--- config.mk ---
export PLATFORM = asap7
export DESIGN_NAME = mv_host_sequencer_flat
export DESIGN_NICKNAME = d
export VERILOG_FILES = /design/src/rtl/mv_host_sequencer_if.sv /design/src/rtl/mv_host_sequencer.sv /design/src/flat_wrapper.sv
export SDC_FILE = /design/constraint.sdc
export NUM_CORES = 1
export LEC_CHECK = 0
export ABC_AREA = 1
export BUFFER_PORTS_ARGS = -buffer_cell BUFx4_ASAP7_75t_R
export CORE_MARGIN = 1.5
export CORE_UTILIZATION = 40
export CORNER = WC
export DETAILED_ROUTE_END_ITERATION = 12
export GPL_TIMING_DRIVEN = 0
export PLACE_DENSITY = 0.76
export SETUP_SLACK_MARGIN = 30.0
export SYNTH_ARGS = -nofsm -noshare
export SYNTH_HDL_FRONTEND = slang
export SYNTH_SLANG_ARGS = --single-unit
export TNS_END_PERCENT = 20
--- constraint.sdc ---
# times in ps, capacitances in fF
create_clock -name clk -period 500 [get_ports clk]
set_input_delay 50 -clock clk [delete_from_list [all_inputs] [get_ports clk]]
set_output_delay 50 -clock clk [all_outputs]
set_load 1 [all_outputs]
--- src/rtl/mv_host_sequencer_if.sv ---
// 32-bit valid/ready stream bundle, used for both the load stream and the result stream.
interface mv_host_sequencer_if;
  logic        valid;
  logic        ready;
  logic [31:0] data;

  modport master (output valid, output data, input ready);
  modport slave  (input valid, input data, output ready);
endinterface

--- src/rtl/mv_host_sequencer.sv ---
// Host-side sequencer for the P=2 matrix-vector accelerator: loads W/x from a stream,
// clears y, starts the accelerator, waits for done, then streams y1 followed by y2 out.
module mv_host_sequencer #(
  parameter int addr_W_size = 16,
  parameter int addr_x_size = 12,
  parameter int addr_y_size = 12,
  parameter int length_M    = 128,
  parameter int length_N    = 128
) (
  input  logic                   clk,
  input  logic                   reset,
  input  logic                   go,
  output logic                   busy,
  mv_host_sequencer_if.slave     s_if,
  mv_host_sequencer_if.master    m_if,
  output logic [31:0]            ps_control,
  input  logic [31:0]            pl_status,
  output logic [addr_W_size-1:0] bram_addr_W1,
  output logic [addr_W_size-1:0] bram_addr_W2,
  output logic [31:0]            bram_wrdata_W1,
  output logic [31:0]            bram_wrdata_W2,
  output logic [3:0]             bram_we_W1,
  output logic [3:0]             bram_we_W2,
  output logic [addr_x_size-1:0] bram_addr_x,
  output logic [31:0]            bram_wrdata_x,
  output logic [3:0]             bram_we_x,
  output logic [addr_y_size-1:0] bram_addr_y1,
  output logic [addr_y_size-1:0] bram_addr_y2,
  output logic [31:0]            bram_wrdata_y1,
  output logic [31:0]            bram_wrdata_y2,
  output logic [3:0]             bram_we_y1,
  output logic [3:0]             bram_we_y2,
  input  logic [31:0]            bram_rddata_y1,
  input  logic [31:0]            bram_rddata_y2
);
  localparam int H  = length_M / 2;
  localparam int HN = H * length_N;
  localparam int MN = length_M * length_N;
  localparam int CW = $clog2(MN + 1);

  typedef enum logic [2:0] {
    IDLE, LOAD_W, LOAD_X, CLR_Y, START, ACK, DRAIN_ADDR, DRAIN_DATA
  } state_t;

  state_t        state_q, state_d;
  logic [CW-1:0] cnt_q, cnt_d, cnt_inc;
  logic          held_q, held_d;
  logic [31:0]   m_data_q, m_data_d;
  logic          s_hs, m_hs, w1_sel, y1_sel;
  logic [31:0]   rd_sel, m_word;
  logic          unused_status;

  assign unused_status = ^pl_status[31:1];
  assign cnt_inc       = cnt_q + CW'(1);
  assign w1_sel        = cnt_q < CW'(HN);
  assign y1_sel        = cnt_q < CW'(H);
  assign busy          = state_q != IDLE;
  // reset also blocks the handshake so nothing is written on the abort cycle
  assign s_if.ready    = ~reset && (state_q == LOAD_W || state_q == LOAD_X);
  assign s_hs          = s_if.valid && s_if.ready;
  assign m_hs          = m_if.valid && m_if.ready;
  assign rd_sel        = y1_sel ? bram_rddata_y1 : bram_rddata_y2;
  // first data cycle passes the BRAM word through; later stall cycles replay the capture
  assign m_word        = held_q ? m_data_q : rd_sel;

  always_ff @(posedge clk) begin
    if (reset) begin
      state_q  <= IDLE;
      cnt_q    <= '0;
      held_q   <= 1'b0;
      m_data_q <= '0;
    end else begin
      state_q  <= state_d;
      cnt_q    <= cnt_d;
      held_q   <= held_d;
      m_data_q <= m_data_d;
    end
  end

  always_comb begin
    state_d  = state_q;
    cnt_d    = cnt_q;
    held_d   = 1'b0;
    m_data_d = '0;
    unique case (state_q)
      IDLE: if (go) begin
        state_d = LOAD_W;
        cnt_d   = '0;
      end
      LOAD_W: if (s_hs) begin
        if (cnt_q == CW'(MN - 1)) begin
          state_d = LOAD_X;
          cnt_d   = '0;
        end else cnt_d = cnt_inc;
      end
      LOAD_X: if (s_hs) begin
        if (cnt_q == CW'(length_N - 1)) begin
          state_d = CLR_Y;
          cnt_d   = '0;
        end else cnt_d = cnt_inc;
      end
      CLR_Y: begin
        if (cnt_q == CW'(H - 1)) begin
          state_d = START;
          cnt_d   = '0;
        end else cnt_d = cnt_inc;
      end
      START: if (pl_status[0]) state_d = ACK;
      ACK: if (!pl_status[0]) begin
        state_d = DRAIN_ADDR;
        cnt_d   = '0;
      end
      DRAIN_ADDR: state_d = DRAIN_DATA;
      DRAIN_DATA: begin
        held_d   = 1'b1;
        m_data_d = m_word;
        if (m_hs) begin
          if (cnt_q == CW'(length_M - 1)) state_d = IDLE;
          else begin
            state_d = DRAIN_ADDR;
            cnt_d   = cnt_inc;
          end
        end
      end
      default: state_d = IDLE;
    endcase
  end

  always_comb begin
    bram_addr_W1   = '0;
    bram_addr_W2   = '0;
    bram_wrdata_W1 = '0;
    bram_wrdata_W2 = '0;
    bram_we_W1     = '0;
    bram_we_W2     = '0;
    bram_addr_x    = '0;
    bram_wrdata_x  = '0;
    bram_we_x      = '0;
    bram_addr_y1   = '0;
    bram_addr_y2   = '0;
    bram_wrdata_y1 = '0;
    bram_wrdata_y2 = '0;
    bram_we_y1     = '0;
    bram_we_y2     = '0;
    ps_control     = '0;
    m_if.valid     = 1'b0;
    m_if.data      = '0;
    unique case (state_q)
      LOAD_W: begin
        if (w1_sel) begin
          bram_addr_W1   = addr_W_size'({cnt_q, 2'b00});
          bram_wrdata_W1 = s_if.data;
          bram_we_W1     = {4{s_hs}};
        end else begin
          bram_addr_W2   = addr_W_size'({cnt_q - CW'(HN), 2'b00});
          bram_wrdata_W2 = s_if.data;
          bram_we_W2     = {4{s_hs}};
        end
      end
      LOAD_X: begin
        bram_addr_x   = addr_x_size'({cnt_q, 2'b00});
        bram_wrdata_x = s_if.data;
        bram_we_x     = {4{s_hs}};
      end
      CLR_Y: begin
        bram_addr_y1 = addr_y_size'({cnt_q, 2'b00});
        bram_addr_y2 = addr_y_size'({cnt_q, 2'b00});
        bram_we_y1   = {4{~reset}};
        bram_we_y2   = {4{~reset}};
      end
      START: ps_control = 32'd1;
      DRAIN_ADDR, DRAIN_DATA: begin
        if (y1_sel) bram_addr_y1 = addr_y_size'({cnt_q, 2'b00});
        else        bram_addr_y2 = addr_y_size'({cnt_q - CW'(H), 2'b00});
        if (state_q == DRAIN_DATA) begin
          m_if.valid = 1'b1;
          m_if.data  = m_word;
        end
      end
      default: ;
    endcase
  end
endmodule
--- src/flat_wrapper.sv ---
// flat-port wrapper written by rule: the top's interface ports become plain ports
module mv_host_sequencer_flat 
#(
  parameter int addr_W_size = 16,
  parameter int addr_x_size = 12,
  parameter int addr_y_size = 12,
  parameter int length_M    = 128,
  parameter int length_N    = 128
)
  (clk, reset, go, busy, ps_control, pl_status, bram_addr_W1, bram_addr_W2, bram_wrdata_W1, bram_wrdata_W2, bram_we_W1, bram_we_W2, bram_addr_x, bram_wrdata_x, bram_we_x, bram_addr_y1, bram_addr_y2, bram_wrdata_y1, bram_wrdata_y2, bram_we_y1, bram_we_y2, bram_rddata_y1, bram_rddata_y2, s_if_valid, s_if_data, s_if_ready, m_if_valid, m_if_data, m_if_ready);
  mv_host_sequencer_if s_if_i ();
  mv_host_sequencer_if m_if_i ();
  input  logic clk;
  input  logic reset;
  input  logic go;
  output logic busy;
  output logic [31:0] ps_control;
  input  logic [31:0] pl_status;
  output logic [addr_W_size-1:0] bram_addr_W1;
  output logic [addr_W_size-1:0] bram_addr_W2;
  output logic [31:0] bram_wrdata_W1;
  output logic [31:0] bram_wrdata_W2;
  output logic [3:0] bram_we_W1;
  output logic [3:0] bram_we_W2;
  output logic [addr_x_size-1:0] bram_addr_x;
  output logic [31:0] bram_wrdata_x;
  output logic [3:0] bram_we_x;
  output logic [addr_y_size-1:0] bram_addr_y1;
  output logic [addr_y_size-1:0] bram_addr_y2;
  output logic [31:0] bram_wrdata_y1;
  output logic [31:0] bram_wrdata_y2;
  output logic [3:0] bram_we_y1;
  output logic [3:0] bram_we_y2;
  input  logic [31:0] bram_rddata_y1;
  input  logic [31:0] bram_rddata_y2;
  input wire logic [$bits(s_if_i.valid)-1:0] s_if_valid;
  input wire logic [$bits(s_if_i.data)-1:0] s_if_data;
  output wire logic [$bits(s_if_i.ready)-1:0] s_if_ready;
  output wire logic [$bits(m_if_i.valid)-1:0] m_if_valid;
  output wire logic [$bits(m_if_i.data)-1:0] m_if_data;
  input wire logic [$bits(m_if_i.ready)-1:0] m_if_ready;
  assign s_if_i.valid = s_if_valid;
  assign s_if_i.data = s_if_data;
  assign s_if_ready = s_if_i.ready;
  assign m_if_valid = m_if_i.valid;
  assign m_if_data = m_if_i.data;
  assign m_if_i.ready = m_if_ready;
  mv_host_sequencer #(.addr_W_size(addr_W_size), .addr_x_size(addr_x_size), .addr_y_size(addr_y_size), .length_M(length_M), .length_N(length_N)) u_core (.clk(clk), .reset(reset), .go(go), .busy(busy), .s_if(s_if_i), .m_if(m_if_i), .ps_control(ps_control), .pl_status(pl_status), .bram_addr_W1(bram_addr_W1), .bram_addr_W2(bram_addr_W2), .bram_wrdata_W1(bram_wrdata_W1), .bram_wrdata_W2(bram_wrdata_W2), .bram_we_W1(bram_we_W1), .bram_we_W2(bram_we_W2), .bram_addr_x(bram_addr_x), .bram_wrdata_x(bram_wrdata_x), .bram_we_x(bram_we_x), .bram_addr_y1(bram_addr_y1), .bram_addr_y2(bram_addr_y2), .bram_wrdata_y1(bram_wrdata_y1), .bram_wrdata_y2(bram_wrdata_y2), .bram_we_y1(bram_we_y1), .bram_we_y2(bram_we_y2), .bram_rddata_y1(bram_rddata_y1), .bram_rddata_y2(bram_rddata_y2));
endmodule
**Yosys cells after proc, flatten, opt, wreduce, memory -nomap -nowiden**

Cells that the tools add are included.

- Register bits: 51
- Output and inout port bits: 315
- Logic and storage cells: 88

- Add/sub/neg operators: 3
- Magnitude comparators: 2
- Equality and inequality tests: 20
- Muxes and demuxes: 48
- Bitwise logic cells: 1
- Reductions and logical operators: 10

Operators with widths:

| operator | number |
|---|---|
| 32-bit 2-to-1 mux | 9 |
| 15-bit 2-to-1 mux | 9 |
| 15-bit case mux with 6 select lines | 1 |
| 16-bit 2-to-1 mux | 4 |
| 12-bit case mux with 2 select lines | 2 |
| 12-bit 2-to-1 mux | 3 |
| 3-bit 2-to-1 mux | 10 |
| 4-bit 2-to-1 mux | 6 |
| 3-bit case mux with 8 select lines | 1 |
| 15-bit by 1-bit adder with 15-bit output (second input constant) | 1 |
| 15-bit by 14-bit == test with 1-bit output (second input constant) | 1 |
| 15-bit by 6-bit == test with 1-bit output (second input constant) | 1 |
| 15-bit by 7-bit == test with 1-bit output (second input constant) | 1 |
| 15-bit by 14-bit less-than comparator with 1-bit output (second input constant) | 1 |
| 15-bit by 7-bit less-than comparator with 1-bit output (second input constant) | 1 |
| 14-bit subtractor (second input constant) | 1 |
| 3-bit == test (second input constant) | 4 |
| 2-bit != test (second input constant) | 6 |
| 10-bit by 7-bit subtractor with 10-bit output (second input constant) | 1 |
| 9-bit AND reduction | 1 |
| 2-bit by 1-bit != test with 1-bit output (second input constant) | 4 |
| 7-bit AND reduction | 1 |
| 3-bit by 2-bit == test with 1-bit output (second input constant) | 2 |
| 6-bit nonzero test | 1 |
| 8 further kinds | 12 |

**Logic depth before layout (Yosys ltp)**

Gate-level depths: netlist (run 1).

- Depth after elaboration: 6
- Gate-level depth with buffers: 12
- Depth with buffers taken out: 10

**Worst setup path after synthesis (run 1)**

No wires, ideal clock.

- Path type: reg2reg
- Start: register u_core.state_q[2]
- End: register u_core.cnt_q[1]
- Setup time: 30.0 ps
- Data arrival time: 421.5 ps
- Data required time: 470.0 ps
- Path slack: 48.5 ps
- Stages on the path, launching flop included: 10
- Buffers on the path: 1
- Clock period less this slack: 451.5 ps
- Cell sequence: DFFHQNx1 > NOR2x2 > NAND2x2 > NOR2x1 > NOR3x1 > NAND2x1 > NOR2x2 > BUFx6f > NOR2x1 > NOR2x1

- Longest elaborated chain between the ends: 6
- Elaborated cells between the ends (all ways): 23

Ends and longest elaborated chain:

| element | line | text |
|---|---|---|
| start, declared | mv_host_sequencer.sv:45 | `state_t state_q, state_d;` |
| start signal, assigned | mv_host_sequencer.sv:73 | `state_q <= state_d;` |
| 3-bit == test, or another cell as far along | mv_host_sequencer.sv:85, mv_host_sequencer.sv:148, mv_host_sequencer.sv:175 |  |
| 1-bit 2-to-1 mux, or another cell as far along | mv_host_sequencer.sv:175 | `if (state_q == DRAIN_DATA) begin` |
| 1-bit 2-to-1 mux / 1-bit logical AND (equally long branches) | mv_host_sequencer.sv:148, mv_host_sequencer.sv:59 |  |
| 1-bit logical AND, on equally long branches | mv_host_sequencer.sv:61, mv_host_sequencer.sv:60 |  |
| 2-bit by 1-bit != test with 1-bit output (no line) | n/a |  |
| 7-bit AND reduction (no line) | n/a |  |
| end signal, assigned | mv_host_sequencer.sv:74 | `cnt_q <= cnt_d;` |
| end, declared | mv_host_sequencer.sv:46 | `logic [CW-1:0] cnt_q, cnt_d, cnt_inc;` |

Several ways; a longest one is shown, not always the timed one.
A chain may end at the register's enable or synchronous reset.

**Worst setup path after layout (run 1)**

- Start: register u_core.cnt_q[13]
- End: output port m_if_data[15]

- Longest elaborated chain between the ends: 5

Ends and longest elaborated chain:

| element | line | text |
|---|---|---|
| 15-bit by 7-bit less-than comparator with 1-bit output | mv_host_sequencer.sv:56 | `assign y1_sel = cnt_q < CW'(H);` |
| 32-bit 2-to-1 mux | mv_host_sequencer.sv:62 | `assign rd_sel = y1_sel ? bram_rddata_y1 : bram_rddata_y2;` |
| 32-bit 2-to-1 mux | mv_host_sequencer.sv:64 | `assign m_word = held_q ? m_data_q : rd_sel;` |
| 32-bit 2-to-1 mux | mv_host_sequencer.sv:175 |  |
| 32-bit 2-to-1 mux | mv_host_sequencer.sv:148 | `unique case (state_q)` |
| end, declared | flat_wrapper.sv:40 | `output wire logic [$bits(m_if_i.data)-1:0] m_if_data;` |

Every way passes these cells.

==> results of run 1 <==
where the power goes:
part	switching, W	internal (W)	total (W)
sequential	0.00000567	0.000108	0.000114
clock	0.0000354	0.0000319	0.0000674
combinational	0.000427	0.000456	0.000886
kinds of logic after synthesis:
group                      Yosys count  synth area share, %
and+or+nand+nor                    442                 50.6
buffers and inverters              218                 19.1
AOI/OAI and AO/OA                   91                 11.5
DFF                                 51                 17.8
xor gates and xnor gates             4                0.769
adders and majority gates            1                0.157
other                                1               0.0524
worst paths after layout:
check / from / end / slack [ps]
worst max-delay path: u_core.cnt_q[13] / m_if_data[15] / -53
worst min-delay path: reset / u_core.cnt_q[6] / 14
worst max register to register: u_core.cnt_q[13] / u_core.cnt_q[3] / -27
worst min register to register: u_core.m_data_q[0] / u_core.m_data_q[0] / 128
final cells by class:
type                    count  area (um^2)  share of cell area, %
inverters                  34         1.75                   1.23
multi-input cells         538         57.8                   40.6
tie cells                 106         4.64                   3.26
clock inverters             2        0.394                  0.277
plain buffers             184         17.6                   12.4
flip-flops and latches     51         14.9                   10.5
repair buffers            378         41.2                   28.9
clock buffers               6        0.948                  0.666
well taps                 106         3.09                   2.17
layout by cell type, fill, tap and decap left out, types with 5 or more instances in the layout:
cell type  count
BUFx6f        75
BUFx2        188
BUFx4f        45
AO32x1         6
NAND2x1       83
BUFx3         18
NOR2x2        29
AND3x1       103
AOI21x1       18
DFFHQNx1      50
TIELOx1      106
AND2x4        37
NOR2x1        54
NAND3x1        7
AND3x2        10
AND2x2        61
BUFx12f       20
INVx1         26
AO22x1         6
OAI21x1       14
AO21x1        40
BUFx4        221
NAND2x2       32
OA21x2         5
AND3x4        18
through the flow:
step	power, W	worst slack (ps)	TNS [ps]	hold slack, ps
finish	0.00107	-53.4	-2986	14.5
global route	0.00110	-74.1	-4791	11.8
CTS	0.00101	-58.7	-2837	9.09
detailed placement	0.000736	-5.32	-36.2	88.7
global placement	0.000735	-2.10	-5.84	88.2
floorplan	0.000588	48.5	0	81.1
critical path: stages (launching register included):
cell      delay, ps
DFFHQNx1         89
BUFx6f           34
NAND2x2          19
NOR2x1           24
NAND2x2          28
NOR2x2           32
BUFx6f           42
BUFx12f          32
NAND2x2          15
AND3x2           47
NOR2x2           20
BUFx6f           29
Yosys cell counts, types with 3 or more instances:
master,instances
AND2x2,87
AND2x4,11
AND3x1,120
AND3x2,10
AO21x1,40
AO22x1,6
AO32x1,6
AOI21x1,18
BUFx2,168
BUFx3,6
BUFx4f,4
BUFx6f,4
DFFHQNx1,51
INVx1,28
INVx2,4
NAND2x1,112
NAND2x2,3
NAND3x1,7
NOR2x1,56
NOR2x2,27
OA21x2,5
OAI21x1,14
XOR2x2,4
sequential cells by signal, summed over array words and instances (netlist names):
signal	count
u_core.state_q	3
u_core.m_data_q	32
u_core.cnt_q	15
u_core.held_q	1
per-layer routing:
layer	share of wire [%]	global-route usage (%)
M7	0	0
M2	34	23.8
M3	47	24.0
M4	10	4.43
M5	8.3	4.98
M6	0	0
timing repair:
item                                    CTS  global route
hold endpoints to repair                  2             0
endpoints found under the setup margin  187           222
pin swaps                                24            18
hold buffers                              1             0
resized for setup                       277            84
gates cloned                              8             0
setup buffers                            38            22
==> impl_metrics.toml, run 1 <==
[routing]
wl_um = 3130
ant_nets = 0
wl_per_cell_um = 2.23
wl_m3_um = 1480
dr_wl_m4_um = 324
vias = 8482
drc = 0
drt-m2-wl_um = 1070
via_per_inst = 6.04
drtIter0Drc = 143
dr.pass1.iters = 4

[critical_path]
cp-start-kind = "flip-flop"
required_ps = 450
crit_fanout = 5
arrival_ps = 503
r2r_cells = 13
cp-end-kind = "output pin"
path_class = "flip-flop to output pin"

[synthesis]
yosysUniqueCellTypes = 36
async_flop_share_pct = 0
ys_seq_elements = 51
ys_seq_area_share_pct = 17.8
synthesis.area_um2 = 83.4
synth_top_area_share_pct = 17.8
yosys.area.top_type = "DFFHQNx1"
synth_top_flop_cell = "DFFHQNx1"
avgSynthCellArea_um2 = 0.103
yosys_warnings = 1
ys_top_cells_by_area = "DFFHQNx1, BUFx2, AND3x1"
postSynthCellCount = 808

[status]
status = "complete, but fails checks"
violations = "negative setup slack"

[sta]
slew_violations = 0
min_period_ps = 553
timing.final.crit_share_pct = 111
final-setup-viol-count = 114
tightest_slew_ps = 118
hold_violations = 0
grt_setup_unrepaired = "true"
slew_headroom_pct = 63.1
max_freq_mhz = 1810
setup_slack_ps = -53.4
fin_skew_ps = 6.44

[placement]
dp.cells = 1328
dp_hpwl_um = 2480
place_congestion = 0.567
placed_area_um2 = 123
portBuffers = 309

[final_layout]
n_antenna_cell = 0
final.fill_count = 1063
postLayoutCellArea_um2 = 142
drive_gt1_share_pct = 60.0
utilization_pct = 69.0
area_growth_pct = 70.6
fin_nets = 1431
instances_no_fill = 1405

[clocking]
clkLatencyLatePin_ps = 90
cts-root-buf = "BUFx4"
cts_buffers = 5
clock-sinks = 51
h-tree-depth = 2
clk_pin_slew_ps = 48
clockBufferDepth = 2
cts_tree = "done"

[power_and_ir_drop]
p_leak_nw = 2840
p_per_area_nw_per_um2 = 7500
irDropWorstVdd_uv = 3800

[floorplan]
die_w_um = 17.4
start_util_pct = 40.4
fp.coreArea_um2 = 206
die_area_um2 = 304
ios = 448
die_h_um = 17.4
rows = 53

[global_routing]
grt_use_total_pct = 11.7
grt_pass1_wl_um = 4490
grt_pass1_vias = 7869
grt.overflow.total = 0
grt_max_degree = 18

[run]
maxCapViolations = 0

[hold_path]
whs_path_depth = 3
hold_class = "input pin to flip-flop"
Power figures use the tool's default switching activity.
==> run 2: changes to the inputs <==
==> constraint.sdc (replaced) <==
# times in ps, capacitances in fF
create_clock -name clk -period 500 [get_ports clk]
set_input_delay 25 -clock clk [delete_from_list [all_inputs] [get_ports clk]]
set_output_delay 25 -clock clk [all_outputs]
set_load 1 [all_outputs]
==> impl_metrics.toml, run 2 (synthesized netlist as in run 1, its figures left out) <==
[placement]
dp_hpwl_um = 2480
portBuffers = 309
preCtsSetupSlack_ps = -3.80
place_congestion = 0.567

[critical_path]
path_class = "flip-flop to output pin"
worst-path-buf-inv = 5
r2r_cells = 11
cp-end-kind = "output pin"
path_cells = "BUFx6f > NAND2x2 > NOR2x1 > NAND2x2 > NOR2x2 > INVx4 > BUFx12f > BUFx12f > NAND2x1 > AND3x1 > NOR2x1 > BUFx4f"
required_ps = 475
cpLargestDelayFamily = "simple AND/OR/NAND/NOR gates"
crit_fanout = 8
worstSetupPathDepth = 12
arrival_ps = 505
critPathMaxStageDelay_ps = 88
worst_path_max_delay_cell = "DFFHQNx1"
cp-start-kind = "flip-flop"

[power_and_ir_drop]
irDropWorstVdd_uv = 3840
power_w = 0.00109
p_leak_nw = 2880
p_per_area_nw_per_um2 = 7580

[sta]
grt_setup_unrepaired = "true"
tightest_slew_ps = 133
hold_violations = 0
whs_ps = 16.9
slew_violations = 0
slew_headroom_pct = 58.4
fin_skew_ps = 6.78
setup_slack_ps = -29.6
min_period_ps = 530
final-setup-viol-count = 46
max_freq_mhz = 1890
timing.final.crit_share_pct = 106

[clocking]
cts_tree = "done"
clkLatencyLatePin_ps = 90
clk_pin_slew_ps = 49
cts_buffers = 5
clock-sinks = 51
clockBufferDepth = 2
cts-root-buf = "BUFx4"
h-tree-depth = 2

[routing]
dr_wl_m4_um = 350
drt-m2-wl_um = 1060
drc = 0
dr.pass1.iters = 4
vias = 8532
via_per_inst = 6.04
wl_m3_um = 1500
drtIter0Drc = 128
wl_per_cell_um = 2.25
wl_um = 3180
ant_nets = 0

[global_routing]
grt_use_total_pct = 11.7
grt.overflow.total = 0
grt_pass1_vias = 7904
grt_max_degree = 18
grt_pass1_wl_um = 4490

[status]
status = "complete, but fails checks"
violations = "negative setup slack"

[floorplan]
die_h_um = 17.4
fp.coreArea_um2 = 206
ios = 448
rows = 53
start_util_pct = 40.4
die_w_um = 17.4
die_area_um2 = 304

[final_layout]
fin_nets = 1438
final.fill_count = 1067
reg_top3 = "u_core.m_data_q: 32 flops, u_core.cnt_q: 15 flops, u_core.state_q: 3 flops"
largest_reg_flops = 32
regMostFlops = "u_core.m_data_q"
final_cell_mix = "BUFx4, BUFx2, TIELOx1"
n_antenna_cell = 0
drive_gt1_share_pct = 60.8
area_growth_pct = 72.5
layout_commonest_cell = "BUFx4"

[run]
maxCapViolations = 0

[hold_path]
whs_path_depth = 4
hold_class = "input pin to flip-flop"
[run 2: changes by cell type in the layout (fill, tap and decap cells not counted), sizes merged]
cell  delta
BUF      +7
[run 2: layer usage]
metal	share of wire, %	GRT usage (%)
M2	33	23.7
M3	47	23.9
M4	11	4.57
M5	8.3	5.06
M6	0	0
M7	0	0
[run 2: worst min-delay path, delay by kind of cell]
family / cells / cell delay [ps]
AO/OA/AOI/OAI: 1 / 13
buffers and inverters: 3 / 95
[run 2: what timing repair did]
action / 4_1_cts / 5_1_grt
cloned: 8 / 2
endpoints found under the setup margin: 179 / 199
setup buffers: 38 / 26
hold endpoints to repair: 2 / 0
hold buffers: 2 / 0
gates resized for setup: 264 / 102
pin swaps: 21 / 27
[run 2: cell type report]
class                   count  area (um^2)  area share, %
plain buffers             184         17.7           12.3
clock buffers               6        0.948          0.659
clock inverters             2        0.394          0.274
inverters                  34         1.81           1.26
multi-input cells         538         58.5           40.7
flip-flops and latches     51         14.9           10.3
well taps                 106         3.09           2.15
tie cells                 106         4.64           3.22
repair buffers            385         41.9           29.1
[run 2: through the flow]
stage	instances	utilization [%]	instance area [um^2]	TNS, ps
after floorplan	913	-	88.0	0
after global placement	1328	59.4	123	-1.18
after detailed placement	1328	59.4	123	-4.35
after CTS	1384	66.6	137	-966
after global routing	1412	69.7	144	-1845
final	1412	69.7	144	-891
[run 2: where the power goes]
group / internal (W) / total [W] / switching [W]
clock: 0.0000319 / 0.0000676 / 0.0000357
combinational: 0.000470 / 0.000910 / 0.000437
sequential: 0.000108 / 0.000114 / 0.00000572
[run 2: path summary, 6_finish.rpt]
kind	from	to	slack [ps]
setup reg to reg	u_core.cnt_q[6]	u_core.cnt_q[2]	15
hold reg to reg	u_core.m_data_q[0]	u_core.m_data_q[0]	128
setup / recovery	u_core.cnt_q[13]	m_if_data[5]	-30
hold / removal	reset	u_core.cnt_q[6]	17
